--- config.mk ---
export PLATFORM = asap7
export DESIGN_NAME = edp_fm_arb
export DESIGN_NICKNAME = d
export VERILOG_FILES = /design/src/rtl/edp_fm_arb_pkg.sv /design/src/rtl/edp_fm_par.sv /design/src/rtl/edp_fm_arb.sv
export SDC_FILE = /design/constraint.sdc
export NUM_CORES = 1
export LEC_CHECK = 0
export BUFFER_PORTS_ARGS = -buffer_cell BUFx2_ASAP7_75t_R
export CORE_UTILIZATION = 48
export CORNER = BC
export DETAILED_ROUTE_END_ITERATION = 12
export PLACE_DENSITY = 0.79
export SYNTH_ARGS = -nofsm -noshare
export SYNTH_HDL_FRONTEND = slang
export SYNTH_HIERARCHICAL = 1
export SYNTH_MINIMUM_KEEP_SIZE = 0
export SYNTH_SLANG_ARGS = --single-unit
--- constraint.sdc ---
# times in ps, capacitances in fF
create_clock -name clk_h -period 280 [get_ports clk_h]
set_input_delay 56 -clock clk_h [delete_from_list [all_inputs] [get_ports clk_h]]
set_output_delay 56 -clock clk_h [all_outputs]
set_load 5 [all_outputs]
--- src/rtl/edp_fm_arb_pkg.sv ---
// Shared types and sizes for the EDP fast-memory arbiter.
// Sources, diag states and FM geometry.
package edp_fm_arb_pkg;

  localparam int FM_WORDS = 128;
  localparam int FM_AW    = 7;
  localparam int LANES    = 6;

  typedef enum logic [1:0] {
    SRC_NONE  = 2'd0,
    SRC_CP    = 2'd1,
    SRC_DIAG  = 2'd2,
    SRC_SCRUB = 2'd3
  } fm_src_t;

  typedef enum logic [2:0] {
    D_IDLE,
    D_ISSUE,
    D_WAIT,
    D_ACK,
    D_DONE
  } diag_st_t;

endpackage

--- src/rtl/edp_fm_par.sv ---
// Per-lane odd parity: with par_in = 0 it generates parity,
// with par_in = stored parity a 1 marks a failing lane.
module edp_fm_par #(
  parameter int WORD_W = 36,
  parameter int LANE_W = 6
) (
  input  logic [WORD_W-1:0]        data,
  input  logic [WORD_W/LANE_W-1:0] par_in,
  output logic [WORD_W/LANE_W-1:0] lane_par
);

  always_comb begin
    lane_par = '0;
    for (int i = 0; i < WORD_W / LANE_W; i++) begin
      lane_par[i] = ~^{data[i*LANE_W +: LANE_W], par_in[i]};
    end
  end

endmodule

--- src/rtl/edp_fm_arb.sv ---
// EDP fast-memory port arbiter: CP > diag > scrub, with
// write parity generation and first-error capture on reads.
module edp_fm_arb
  import edp_fm_arb_pkg::*;
#(
  parameter int WORD_W    = 36,
  parameter int LANE_W    = 6,
  parameter int SCRUB_GAP = 16
) (
  input  logic              clk_h,
  input  logic              reset_h,
  input  logic [2:0]        cp_fm_block,
  input  logic [3:0]        cp_fm_adr,
  input  logic              cp_fm_write_h,
  input  logic              cp_fm_read_h,
  input  logic [WORD_W-1:0] cp_wdata,
  input  logic              diag_req_h,
  input  logic              diag_write_h,
  input  logic [6:0]        diag_addr,
  input  logic [WORD_W-1:0] diag_wdata,
  output logic              diag_ack_h,
  output logic [WORD_W-1:0] diag_rdata,
  input  logic              scrub_en_h,
  input  logic              err_clr_h,
  output logic [6:0]        fm_addr,
  output logic              fm_we_h,
  output logic [WORD_W-1:0] fm_wdata,
  output logic [5:0]        fm_wpar,
  input  logic [WORD_W-1:0] fm_rdata,
  input  logic [5:0]        fm_rpar,
  output logic [WORD_W-1:0] cp_rdata,
  output logic              err_valid_h,
  output logic [6:0]        err_addr,
  output logic [1:0]        err_src,
  output logic [5:0]        err_lanes
);

  localparam logic [7:0] GAP = 8'(SCRUB_GAP);

  fm_src_t           src;
  fm_src_t           chk_src;
  diag_st_t          st;
  diag_st_t          st_nx;
  logic [6:0]        addr_q;
  logic [6:0]        chk_addr;
  logic [6:0]        dg_addr;
  logic [6:0]        scr_ptr;
  logic              dg_write;
  logic [WORD_W-1:0] dg_wdata;
  logic [7:0]        gap;
  logic [5:0]        wpar_raw;
  logic [5:0]        rfail;
  logic              err_hit;

  always_comb begin
    src      = SRC_NONE;
    fm_we_h  = 1'b0;
    fm_addr  = addr_q;
    fm_wdata = '0;
    if (cp_fm_write_h) begin
      src      = SRC_CP;
      fm_we_h  = 1'b1;
      fm_addr  = {cp_fm_block, cp_fm_adr};
      fm_wdata = cp_wdata;
    end else if (cp_fm_read_h) begin
      src     = SRC_CP;
      fm_addr = {cp_fm_block, cp_fm_adr};
    end else if (st == D_ISSUE) begin
      src      = SRC_DIAG;
      fm_we_h  = dg_write;
      fm_addr  = dg_addr;
      fm_wdata = dg_write ? dg_wdata : '0;
    end else if (scrub_en_h && gap == GAP) begin
      src     = SRC_SCRUB;
      fm_addr = scr_ptr;
    end
  end

  edp_fm_par #(
    .WORD_W(WORD_W),
    .LANE_W(LANE_W)
  ) u_wpar (
    .data    (fm_wdata),
    .par_in  ('0),
    .lane_par(wpar_raw)
  );

  edp_fm_par #(
    .WORD_W(WORD_W),
    .LANE_W(LANE_W)
  ) u_rchk (
    .data    (fm_rdata),
    .par_in  (fm_rpar),
    .lane_par(rfail)
  );

  assign fm_wpar    = fm_we_h ? wpar_raw : '0;
  assign err_hit    = (chk_src != SRC_NONE) && (|rfail);
  assign diag_ack_h = (st == D_ACK);

  // DONE waits for req to drop so a held request runs once
  always_comb begin
    st_nx = st;
    case (st)
      D_IDLE:  if (diag_req_h) st_nx = D_ISSUE;
      D_ISSUE: if (src == SRC_DIAG) st_nx = dg_write ? D_ACK : D_WAIT;
      D_WAIT:  st_nx = D_ACK;
      D_ACK:   st_nx = D_DONE;
      D_DONE:  if (!diag_req_h) st_nx = D_IDLE;
      default: st_nx = D_IDLE;
    endcase
  end

  always_ff @(posedge clk_h) begin
    if (reset_h) begin
      st         <= D_IDLE;
      addr_q     <= '0;
      chk_addr   <= '0;
      chk_src    <= SRC_NONE;
      dg_write   <= 1'b0;
      dg_addr    <= '0;
      dg_wdata   <= '0;
      diag_rdata <= '0;
      cp_rdata   <= '0;
    end else begin
      st       <= st_nx;
      addr_q   <= fm_addr;
      chk_addr <= fm_addr;
      chk_src  <= fm_we_h ? SRC_NONE : src;
      if (st == D_IDLE && diag_req_h) begin
        dg_write <= diag_write_h;
        dg_addr  <= diag_addr;
        dg_wdata <= diag_wdata;
      end
      if (st == D_WAIT) diag_rdata <= fm_rdata;
      if (chk_src == SRC_CP) cp_rdata <= fm_rdata;
    end
  end

  always_ff @(posedge clk_h) begin
    if (reset_h) begin
      scr_ptr <= '0;
      gap     <= '0;
    end else if (!scrub_en_h) begin
      gap <= '0;
    end else if (src == SRC_SCRUB) begin
      scr_ptr <= scr_ptr + 7'd1;
      gap     <= '0;
    end else if (src == SRC_NONE && gap != GAP) begin
      gap <= gap + 8'd1;
    end
  end

  // a clear in the same cycle as a new error still captures it
  always_ff @(posedge clk_h) begin
    if (reset_h) begin
      err_valid_h <= 1'b0;
      err_addr    <= '0;
      err_src     <= '0;
      err_lanes   <= '0;
    end else if (err_hit && (!err_valid_h || err_clr_h)) begin
      err_valid_h <= 1'b1;
      err_addr    <= chk_addr;
      err_src     <= chk_src;
      err_lanes   <= rfail;
    end else if (err_clr_h) begin
      err_valid_h <= 1'b0;
      err_addr    <= '0;
      err_src     <= '0;
      err_lanes   <= '0;
    end
  end

endmodule

After elaboration in Yosys (flattened, before gate mapping)
Index checks and enable logic that the tools add are counted.
{"block": "word_totals", "ff_bits": 159, "output_inout_bits": 139, "inputBits": 136}
{"block": "op_classes", "n_mux": 29, "reduce_logical": 28, "n_bitwise": 1, "n_eq_ne": 12, "addsub": 2}
{"op": "$mux 36", "n": 4}
{"op": "$reduce_xnor 7->1", "n": 12}
{"op": "$mux 7", "n": 6}
{"op": "$mux 6", "n": 3}
{"op": "$pmux 3 s5", "n": 1}
{"op": "$mux 2", "n": 6}
{"op": "$mux 3", "n": 3}
{"op": "$add 8x1->8 const B", "n": 1}
{"op": "$eq 8x5->1 const B", "n": 1}
{"op": "$ne 8x5->1 const B", "n": 1}
{"op": "$add 7x1->7 const B", "n": 1}
{"op": "$eq 3x2->1 const B", "n": 2}
{"op": "$mux 1", "n": 6}
{"op": "$reduce_or 6->1", "n": 1}
{"op": "$logic_and 1x1->1", "n": 5}
{"op": "$eq 2x2->1 const B", "n": 2}
{"op": "$ne 2x2->1 const B", "n": 2}
{"op": "$reduce_bool 2->1", "n": 2}
{"op": "$eq 3x1->1 const B", "n": 1}
{"op": "$eq 3x3->1 const B", "n": 1}
{"op": "$logic_not 3->1", "n": 1}
{"op": "$reduce_and 3->1", "n": 1}
{"op": "$reduce_or 3->1", "n": 1}
{"op": "$eq 2x1->1 const B", "n": 1}
{"op": "other kinds (7)", "n": 7}

Logic depth before layout (Yosys ltp)
Gate-level depths: netlist of the first run.
{"block": "depth", "word_depth": 9, "mapped_depth": 9, "depth_no_buf": 8}

By module
Netlist of the first run, hierarchy kept.
{"module": "edp_fm_arb", "area_per_inst_um2": 102.774, "cells_per_inst": 801, "instances": 1, "seq_area_each_um2": 46.364}
{"module": "edp_fm_par", "area_per_inst_um2": 6.124, "cells_per_inst": 36, "instances": 2, "seq_area_each_um2": 0.000}

Worst setup path after synthesis of the first run
Ideal clock, no wire load.
{"block": "synth_path", "kind": "register -> output", "from": "register st[0]", "to": "output fm_wpar[1]", "required_time_ps": 224.0, "path_stages_with_launch": 9, "setup_slack_ps": -30.6, "t_arrival_ps": 254.6, "path_cell_list": "DFFHQNx1 > INVx1 > AND4x1 > BUFx2 > AO32x1 > XNOR2x2 > XNOR2x1 > XNOR2x1 > AND2x2"}
{"block": "synth_between", "elab_chain_cells": 6, "elab_cells_between_ends": 9}
{"item": "start: declaration", "line_no": "edp_fm_arb.sv:42", "source": "diag_st_t st;"}
{"item": "start signal: assignment", "line_no": "edp_fm_arb.sv:126", "source": "st <= st_nx;"}
{"item": "$eq 3x1->1", "line_no": "edp_fm_arb.sv:68", "source": "end else if (st == D_ISSUE) begin"}
{"item": "$mux 36", "line_no": "edp_fm_arb.sv:68"}
{"item": "$mux 36", "line_no": "edp_fm_arb.sv:65", "source": "end else if (cp_fm_read_h) begin"}
{"item": "$mux 36", "line_no": "edp_fm_arb.sv:60", "source": "if (cp_fm_write_h) begin"}
{"item": "via fm_wdata[8]", "line_no": "edp_fm_arb.sv:27", "source": "output logic [WORD_W-1:0] fm_wdata,"}
{"item": "$reduce_xnor 7->1", "line_no": "edp_fm_par.sv:15", "source": "lane_par[i] = ~^{data[i*LANE_W +: LANE_W], par_in[i]};"}
{"item": "via wpar_raw[1]", "line_no": "edp_fm_arb.sv:51", "source": "logic [5:0] wpar_raw;"}
{"item": "$mux 6", "line_no": "edp_fm_arb.sv:97", "source": "assign fm_wpar = fm_we_h ? wpar_raw : '0;"}
{"item": "end: declaration", "line_no": "edp_fm_arb.sv:28", "source": "output logic [5:0] fm_wpar,"}
The timed path passes the listed nets, and every way through them passes these cells.

Worst setup path in the final report of the first run
{"block": "layout_path", "from": "register st[0]", "to": "output fm_wpar[4]"}
{"block": "layout_between", "elab_chain_cells": 6, "elab_cells_between_ends": 9}
{"item": "$eq 3x1->1", "line_no": "edp_fm_arb.sv:68"}
{"item": "$mux 36", "line_no": "edp_fm_arb.sv:68"}
{"item": "$mux 36", "line_no": "edp_fm_arb.sv:65"}
{"item": "$mux 36", "line_no": "edp_fm_arb.sv:60"}
{"item": "$reduce_xnor 7->1", "line_no": "edp_fm_par.sv:15"}
{"item": "via wpar_raw[4]", "line_no": "edp_fm_arb.sv:51"}
{"item": "$mux 6", "line_no": "edp_fm_arb.sv:97"}
The timed path passes the listed nets, and every way through them passes these cells.

==> metrics.cfg, run 1 <==
[setup_path]
end_kind = output pin
critPathMaxStageDelay_ps = 46
critPathLaunchType = register
crit_chain = INVx3 > AND4x2 > BUFx6f > AO32x2 > XNOR2x2 > XNOR2x1 > XNOR2x1 > AND2x4 > BUFx6f
cp.arrival_ps = 284
crit_required_ps = 224
crit_type = reg -> out
cp_top_family = XOR/XNOR gates
cp_num_buf_inv = 3
critPathMaxFanout = 16
crit_slowest_cell = DFFHQNx2

[drt]
wl_per_cell_um = 2.141
drtAntennaViolNets = 0
drc = 0
drt_iter0_drc = 215
wl_um = 2726
vias_per_cell = 7.192
drtPass1Iterations = 6
vias = 9156

[sta]
whs_ps = 7.777
worstMarginPinSlew_ps = 107.4
finalCriticalPeriod_ps = 339.8
setup_viol = 14
slew_headroom_pct = 66.45
max_freq_ghz = 2.943
slew_violations = 0
skew_ps = 3.818
finalHoldViolCount = 0
rsz0062_at_grt = true
fin_ws_ps = -59.80
period_share_pct = 121.4

[final_layout]
final_net_count = 1282
fin_util_pct = 61.74
n_antenna_cell = 0
fin_area_um2 = 146.7
layout-drive-gt1-share_pct = 49.61
fillers = 1183
syn_to_final_growth_pct = 27.58

[synthesis]
synthXorXnorAreaFrac_pct = 11.22
synth_seq_area_share_pct = 40.31
synth_top_cell_by_area = DFFHQNx1
synth_top_area_share_pct = 40.31
netlist_top_cells_area = DFFHQNx1 (40%), OA211x2 (12%), AO21x1 (6.3%), INVx1 (6.0%), XNOR2x1 (5.6%)
ys_warn_count = 34
synth_compound_area_share_pct = 28.86
ys_seq_elements = 159
synthArstFlopShare_pct = 0
synth_comb_area_leader = compound AO/OA/AOI/OAI gates
synth_common_cells = DFFHQNx1 (159), INVx1 (158), OA211x2 (122)
netlist_area_um2 = 115.0
synth_most_common_cell = DFFHQNx1
synth_fa_ha_area_share_pct = 0
ys.flop_type = DFFHQNx1
postSynthCellCount = 873
synth-simple-area-share_pct = 8.898
avgSynthCellArea_um2 = 0.1318
ys_types = 36

[floorplan]
rows = 57
start_util_pct = 48.39
core_area_um2 = 237.7
die_w_um = 17.48
ios = 275
die_h_um = 17.48
dieArea_um2 = 305.5

[place]
pre_cts_slack_ps = -7.235
dp_hpwl_um = 2006
port_buffers = 274
placed_area_um2 = 137.3
globalplace.congestion = 0.5593

[global_routing]
use_m2_pct = 23.43
overflow = 0
grt_pass1_wl_um = 4240
m4_usage_pct = 4.276
m3_usage_pct = 20.34
gr-usage-all-layers_pct = 10.65
top_usage_layer = M2
grt_pass1_vias = 8657
grt_max_degree = 38

[clock_tree]
cts_buffers = 17
clockRootBuffer = BUFx4
cts_hold_buffers = 0
path_clk_slew_ps = 14
htree_levels = 4
clock_path_buffers = 2
cts_tree = done
clk_latency_ps = 62
clock_sinks = 159

[run_status]
status = finished, violations left
failed_checks = negative setup slack

[power_and_ir_drop]
p_per_area_nw_per_um2 = 16520
p_leak_nw = 93.91
peakVddDrop_mv = 5.829

[job]
cap_violations = 0

[hold_path]
min_path_type = in -> reg

[timing repair]
action | CTS | global route
setup endpoints to repair | 19 | 14
gates cloned | 2 | 1
gates resized for setup | 50 | 4
setup buffers | 11 | 0
pin swaps | 12 | 11
[per-stage QoR]
stage | power [mW] | std cells | setup TNS (ps)
after floorplan | 1.423 | 878 | -28.57
after global placement | 1.556 | 1228 | -5.710
after detailed placement | 1.560 | 1228 | -21.43
after CTS | 2.428 | 1273 | -511.3
after global routing | 2.478 | 1273 | -607.6
final | 2.425 | 1273 | -500.7
[state kept, by name, indices dropped and copies added, names as in the netlist]
signal	flops
chk_addr	7
err_valid_h	1
gap	8
diag_rdata	36
st	3
chk_src	2
dg_addr	7
cp_rdata	36
dg_write	1
err_addr	7
err_lanes	6
err_src	2
scr_ptr	7
dg_wdata	36
[routing by layer]
metal | part of all wire (%) | up-vias | wire (um)
M6 | 0 | 0 | 0
M3 | 46 | 715 | 1264
M4 | 13 | 168 | 346
M5 | 6.2 | 0 | 168
M7 | 0 | - | 0
M2 | 35 | 4804 | 946
M1 | - | 3469 | -
[worst reg2reg max path, stage delays in order, from the launching register on]
cell	delay, ps
DFFHQNx2	45
BUFx3	19
AND3x1	51
NAND2x1	17
BUFx3	32
OA211x2	40
[cell families after synthesis]
family	after synthesis
XOR/XNOR	76
flip-flops	159
AND/OR/NAND/NOR	110
AO/OA/AOI/OAI	299
buffers and inverters	228
other	1
[cells in the final DEF, fill, tap and decap left out, types with 4 or more instances in the layout]
cell type,count
AND2x2,6
AND2x4,6
AND3x1,22
AO21x1,82
AO221x1,7
AO32x1,20
AO32x2,20
BUFx10,16
BUFx2,260
BUFx3,32
BUFx6f,25
DFFHQNx1,156
INVx1,154
NAND2x1,48
NOR2x1,4
OA211x2,122
OA21x2,18
OA22x2,7
OAI21x1,5
OAI22x1,11
OR3x1,5
OR4x1,5
TIELOx1,6
XNOR2x1,37
XNOR2x2,26
XOR2x1,12
[final timing paths]
check              startpoint     endpoint  slack (ps)  cells after the start
hold reg to reg   chk_addr[2]  err_addr[2]          36                      1
hold / removal        reset_h  err_valid_h           8                      2
setup / recovery        st[0]   fm_wpar[4]         -60                      9
setup reg to reg        st[0]  dg_wdata[6]          72                      5
[where the power goes]
part	switching, mW	total, mW	internal (mW)
clock network	0.429	0.868	0.439
registers	0.0218	0.951	0.929
logic	0.298	0.605	0.307
[final cells by class]
type,instances,area [um2],share of cell area [%]
tie cells,6,0.2624,0.1788
well taps,114,3.324,2.265
flip-flops and latches,159,46.41,31.62
multi-input cells,485,57.02,38.86
clock buffers,18,3.805,2.593
inverters,158,6.998,4.769
repair buffers,319,25.60,17.45
clock inverters,14,3.324,2.265
No activity file was read; power rests on OpenSTA's default activity.
==> inputs of run 2 (changes only) <==
--- a/config.mk
+++ b/config.mk
@@ -6,10 +6,11 @@
 export NUM_CORES = 1
 export LEC_CHECK = 0
 export BUFFER_PORTS_ARGS = -buffer_cell BUFx2_ASAP7_75t_R
-export CORE_UTILIZATION = 48
+export CORE_UTILIZATION = 45
 export CORNER = BC
 export DETAILED_ROUTE_END_ITERATION = 12
-export PLACE_DENSITY = 0.79
+export PLACE_DENSITY = 0.75
+export REMOVE_ABC_BUFFERS = 1
 export SYNTH_ARGS = -nofsm -noshare
 export SYNTH_HDL_FRONTEND = slang
 export SYNTH_HIERARCHICAL = 1
==> metrics.cfg, run 2 (synthesized netlist as in run 1, its figures left out) <==
[final_layout]
fillers = 1310  ; was 1183
n_antenna_cell = 0  ; unchanged
fin_area_um2 = 146.7  ; about the same
final_common_cell = BUFx2  ; unchanged
most-common-layout-cells = BUFx2 (258), DFFHQNx1 (159), INVx1 (155)  ; was BUFx2 (260), DFFHQNx1 (156), INVx1 (154)
reg_top3 = cp_rdata (36), dg_wdata (36), diag_rdata (36)  ; unchanged
final_net_count = 1286  ; was 1282
syn_to_final_growth_pct = 27.57  ; was 27.58%
layout-drive-gt1-share_pct = 47.68  ; was 49.61%

[clock_tree]
clock_sinks = 159  ; unchanged
htree_levels = 4  ; unchanged
cts_hold_buffers = 0  ; unchanged
cts_buffers = 17  ; unchanged
clk_latency_ps = 63  ; was 62 ps
clock_path_buffers = 2  ; unchanged
path_clk_slew_ps = 14  ; about the same
cts_tree = done  ; unchanged
clockRootBuffer = BUFx4  ; unchanged

[global_routing]
m3_usage_pct = 19.02  ; was 20.34%
top_usage_layer = M2  ; unchanged
m4_usage_pct = 5.910  ; was 4.276%
gr-usage-all-layers_pct = 10.37  ; was 10.65%
use_m2_pct = 23.91  ; was 23.43%
grt_max_degree = 55  ; was 38
grt_pass1_vias = 8565  ; was 8657
grt_pass1_wl_um = 4371  ; was 4240 um
overflow = 0  ; unchanged

[setup_path]
cp.arrival_ps = 284  ; about the same
path_common_cell = XNOR2x1
startpoint = st[0]  ; unchanged
reg2reg_depth = 7  ; was 5
endpoint = fm_wpar[1]  ; was fm_wpar[4]
rr_startpoint = st[2]  ; was st[0]
crit_type = reg -> out  ; unchanged
reg2reg_to = gap[5]  ; was dg_wdata[6]
crit_chain = INVx1 > AND4x2 > BUFx6f > AO32x1 > XNOR2x2 > XNOR2x1 > XNOR2x1 > AND2x2 > BUFx3  ; was INVx3 > AND4x2 > BUFx6f > AO32x2 > XNOR2x2 > XNOR2x1 > XNOR2x1 > AND2x4 > BUFx6f
critPathMaxStageDelay_ps = 39  ; was 46 ps
end_kind = output pin  ; unchanged
crit_slowest_cell = DFFHQNx1  ; was DFFHQNx2
crit_required_ps = 224  ; about the same
critPathLaunchType = register  ; unchanged
critPathMaxFanout = 17  ; was 16
r2r_setup_slack_ps = 69  ; was 72 ps

[floorplan]
start_util_pct = 46.11  ; was 48.39%
dieArea_um2 = 323.5  ; was 305.5 um2
rows = 58  ; was 57
die_w_um = 17.99  ; was 17.48 um
die_h_um = 17.99  ; was 17.48 um
core_area_um2 = 249.5  ; was 237.7 um2
ios = 275  ; unchanged

[drt]
wl_per_cell_um = 2.224  ; was 2.141 um
vias = 9153  ; was 9156
drtAntennaViolNets = 0  ; unchanged
drc = 0  ; unchanged
wl_um = 2842  ; was 2726 um
drtPass1Iterations = 4  ; was 6
drt_iter0_drc = 219  ; was 215
vias_per_cell = 7.162  ; was 7.192

[sta]
setup_viol = 15  ; was 14
whs_ps = 5.788  ; was 7.777 ps
slew_headroom_pct = 64.19  ; was 66.45%
period_share_pct = 121.3  ; was 121.4%
slew_violations = 0  ; unchanged
max_freq_ghz = 2.945  ; was 2.943 GHz
skew_ps = 6.078  ; was 3.818 ps
worstMarginPinSlew_ps = 114.6  ; was 107.4 ps
setup_tns_ps = -480.6  ; was -500.7 ps
rsz0062_at_grt = true  ; unchanged
finalCriticalPeriod_ps = 339.6  ; was 339.8 ps
fin_ws_ps = -59.58  ; was -59.80 ps
finalHoldViolCount = 0  ; unchanged

[job]
cap_violations = 0  ; unchanged

[place]
port_buffers = 274  ; unchanged
globalplace.congestion = 0.6092  ; was 0.5593
dp_hpwl_um = 2063  ; was 2006 um
placed_area_um2 = 136.5  ; was 137.3 um2
pre_cts_slack_ps = -8.595  ; was -7.235 ps

[run_status]
failed_checks = negative setup slack  ; unchanged
status = finished, violations left  ; unchanged

[hold_path]
min_path_type = in -> reg  ; unchanged

[power_and_ir_drop]
p_per_area_nw_per_um2 = 17570  ; was 16520 nW/um2
power_mw = 2.578  ; was 2.425 mW
peakVddDrop_mv = 6.872  ; was 5.829 mV
p_leak_nw = 94.74  ; was 93.91 nW

-- run 2: changes by cell type in the layout (fill, tap and decap cells not counted), moves of 5 or more --
| cell | change |
|---|---|
| AO32x1 | +20 |
| BUFx24 | +5 |
| AO32x2 | -20 |
| BUFx3 | +8 |
| AND2x2 | +6 |
| AND2x4 | -6 |
-- run 2: routing by layer --
metal	wire length, um	up-vias
M1	-	3468
M7	0	-
M4	444	120
M5	93	2
M2	1043	4820
M6	0	0
M3	1260	743
-- run 2: critical path: cells and delay by family, from the launching register on --
| kind | cells | cell delay (ps) |
|---|---|---|
| flops | 1 | 39 |
| compound gates | 1 | 22 |
| simple gates | 2 | 48 |
| xor+xnor | 3 | 60 |
| buf+inv | 3 | 48 |
-- run 2: report_power, final --
| group | leakage [nW] | total [mW] | switching [mW] | internal [mW] |
|---|---|---|---|---|
| Combinational | 62.2 | 0.593 | 0.295 | 0.298 |
| Sequential | 25.9 | 0.950 | 0.0212 | 0.929 |
| Clock | 6.66 | 1.03 | 0.382 | 0.653 |
| Total | 94.7 | 2.58 | 0.698 | 1.88 |
-- run 2: through the flow --
| stage | instances | util, % |
|---|---|---|
| floorplan | 808 | - |
| global placement | 1228 | 54.70 |
| detailed placement | 1228 | 54.70 |
| CTS | 1274 | 58.62 |
| global route | 1278 | 58.82 |
| finish | 1278 | 58.82 |
-- run 2: how the worst min path moves through the flow --
stage                       startpoint      endpoint  slack, ps  cells after the start
final                          reset_h   err_valid_h          6                      2
after global routing           reset_h   err_valid_h          3                      2
after CTS                      reset_h   err_valid_h          6                      2
after detailed placement   chk_addr[3]   err_addr[3]         35                      1
after global placement     chk_addr[2]   err_addr[2]         35                      1
after floorplan           err_lanes[0]  err_lanes[0]         35                      1
-- run 2: final cells by class --
| cell class | count | area, um2 | area share [%] |
|---|---|---|---|
| inverters | 158 | 6.998 | 4.769 |
| well taps | 116 | 3.383 | 2.305 |
| clock buffers | 24 | 6.109 | 4.163 |
| multi-input cells | 485 | 56.38 | 38.42 |
| repair buffers | 323 | 25.84 | 17.61 |
| flip-flops and latches | 159 | 46.36 | 31.60 |
| clock inverters | 7 | 1.400 | 0.9539 |
| tie cells | 6 | 0.2624 | 0.1789 |
-- run 2: timing repair --
action,4_1_cts,5_1_grt
endpoints found under the setup margin,14,21
gates resized for setup,41,14
setup buffers,11,5
pin swaps,10,7
cloned,4,0
==> inputs of run 3 (changes only) <==
--- a/config.mk
+++ b/config.mk
@@ -6,10 +6,10 @@
 export NUM_CORES = 1
 export LEC_CHECK = 0
 export BUFFER_PORTS_ARGS = -buffer_cell BUFx2_ASAP7_75t_R
-export CORE_UTILIZATION = 45
+export CORE_UTILIZATION = 40
 export CORNER = BC
 export DETAILED_ROUTE_END_ITERATION = 12
-export PLACE_DENSITY = 0.75
+export PLACE_DENSITY = 0.68
 export REMOVE_ABC_BUFFERS = 1
 export SYNTH_ARGS = -nofsm -noshare
 export SYNTH_HDL_FRONTEND = slang
==> metrics.cfg, run 3 (synthesized netlist as in run 1, its figures left out) <==
[sta]
whs_ps = 7.623  ; was 5.788 ps
finalCriticalPeriod_ps = 342.5  ; was 339.6 ps
max_freq_ghz = 2.920  ; was 2.945 GHz
slew_headroom_pct = 70.66  ; was 64.19%
skew_ps = 5.166  ; was 6.078 ps
slew_violations = 0  ; unchanged
rsz0062_at_grt = true  ; unchanged
period_share_pct = 122.3  ; was 121.3%
finalHoldViolCount = 0  ; unchanged
fin_ws_ps = -62.50  ; was -59.58 ps
setup_viol = 26  ; was 15
worstMarginPinSlew_ps = 93.89  ; was 114.6 ps
setup_tns_ps = -594.8  ; was -480.6 ps

[run_status]
failed_checks = negative setup slack  ; unchanged
status = finished, violations left  ; unchanged

[hold_path]
min_path_type = in -> reg  ; unchanged

[setup_path]
cp.arrival_ps = 287  ; was 284 ps
end_kind = output pin  ; unchanged
critPathLaunchType = register  ; unchanged
crit_type = reg -> out  ; unchanged
crit_slowest_cell = DFFHQNx1  ; unchanged
critPathMaxStageDelay_ps = 39  ; about the same
crit_chain = INVx1 > AND4x2 > BUFx6f > BUFx4f > AO32x1 > XOR2x1 > XNOR2x1 > XNOR2x1 > AND2x2 > BUFx6f  ; was INVx1 > AND4x2 > BUFx6f > AO32x1 > XNOR2x2 > XNOR2x1 > XNOR2x1 > AND2x2 > BUFx3
critPathMaxFanout = 5  ; was 17
crit_required_ps = 224  ; about the same

[drt]
wl_um = 2929  ; was 2842 um
wl_per_cell_um = 2.269  ; was 2.224 um
drtPass1Iterations = 4  ; unchanged
drtAntennaViolNets = 0  ; unchanged
vias_per_cell = 7.061  ; was 7.162
drt_iter0_drc = 294  ; was 219
drc = 0  ; unchanged
vias = 9116  ; was 9153

[clock_tree]
htree_levels = 4  ; unchanged
path_clk_slew_ps = 15  ; was 14 ps
cts_tree = done  ; unchanged
clock_path_buffers = 2  ; unchanged
clockRootBuffer = BUFx4  ; unchanged
clk_latency_ps = 63  ; about the same
clock_sinks = 159  ; unchanged
cts_buffers = 17  ; unchanged

[power_and_ir_drop]
p_leak_nw = 94.33  ; was 94.74 nW
power_mw = 2.449  ; was 2.578 mW
p_per_area_nw_per_um2 = 16650  ; was 17570 nW/um2
peakVddDrop_mv = 6.889  ; was 6.872 mV

[floorplan]
core_area_um2 = 282.9  ; was 249.5 um2
rows = 62  ; was 58
die_w_um = 18.96  ; was 17.99 um
dieArea_um2 = 359.4  ; was 323.5 um2
ios = 275  ; unchanged
die_h_um = 18.96  ; was 17.99 um
start_util_pct = 40.65  ; was 46.11%

[final_layout]
final_common_cell = BUFx2  ; unchanged
reg_top3 = cp_rdata (36), dg_wdata (36), diag_rdata (36)  ; unchanged
final_net_count = 1290  ; was 1286
layout-drive-gt1-share_pct = 47.90  ; was 47.68%
fin_util_pct = 51.96  ; was 58.82%
fin_area_um2 = 147.0  ; was 146.7 um2
fillers = 1466  ; was 1310
seqCellArea_um2 = 46.36  ; unchanged
multiInputGateArea_um2 = 56.38  ; unchanged
syn_to_final_growth_pct = 27.82  ; was 27.57%
instances_no_fill = 1291  ; was 1278
n_antenna_cell = 0  ; unchanged
most-common-layout-cells = BUFx2 (254), DFFHQNx1 (159), INVx1 (155)  ; was BUFx2 (258), DFFHQNx1 (159), INVx1 (155)

[place]
placed_area_um2 = 136.6  ; was 136.5 um2
dpl.cell_count = 1236  ; was 1228
globalplace.congestion = 0.5734  ; was 0.6092
pre_cts_slack_ps = -2.676  ; was -8.595 ps
dp_hpwl_um = 2126  ; was 2063 um
port_buffers = 274  ; unchanged

[global_routing]
grt_max_degree = 64  ; was 55
grt_pass1_wl_um = 4525  ; was 4371 um
overflow = 0  ; unchanged
gr-usage-all-layers_pct = 9.756  ; was 10.37%
grt_pass1_vias = 8318  ; was 8565

[job]
cap_violations = 0  ; unchanged

## run 3: worst max-delay path: cells and delay by family (launching register included)
| kind | cells | cell delay (ps) |
|---|---|---|
| and+or+nand+nor | 2 | 54 |
| DFF | 1 | 39 |
| AOI/OAI and AO/OA | 1 | 24 |
| buffers and inverters | 4 | 59 |
| xor gates and xnor gates | 3 | 47 |
## run 3: worst paths after layout
check / from / cells after the start / slack (ps) / to
setup reg to reg: st[1] / 6 / 63 / dg_wdata[13]
setup / recovery: st[0] / 10 / -63 / fm_wpar[1]
hold reg to reg: chk_addr[0] / 1 / 34 / err_addr[0]
hold / removal: reset_h / 2 / 8 / scr_ptr[0]
## run 3: area by class of cell
class                   instances  share of cell area (%)
repair buffers                327                   18.07
tie cells                       6                  0.1785
inverters                     158                   4.760
flip-flops and latches        159                   31.54
clock inverters                11                   1.527
well taps                     124                   2.459
multi-input cells             485                   38.35
clock buffers                  21                   3.124
## run 3: power by group
| group | internal [mW] | switching (mW) |
|---|---|---|
| logic | 0.303 | 0.297 |
| registers | 0.929 | 0.0213 |
| clock network | 0.499 | 0.399 |
| total | 1.73 | 0.718 |
## run 3: routing by layer
layer | wire (um) | GRT usage, % | vias to the layer above
M1 | - | - | 3477
M2 | 1163 | 22.54 | 4833
M3 | 1251 | 17.20 | 687
M4 | 425 | 5.931 | 119
M5 | 88 | 2.568 | 0
M6 | 0 | 0 | 0
M7 | 0 | 0 | -
## run 3: what timing repair did
| item | 4_1_cts | 5_1_grt |
|---|---|---|
| setup buffers | 14 | 5 |
| gates cloned | 6 | 0 |
| setup endpoints to repair | 19 | 32 |
| resized for setup | 66 | 7 |
| pin swaps | 35 | 19 |
| hold buffers | 0 | 0 |
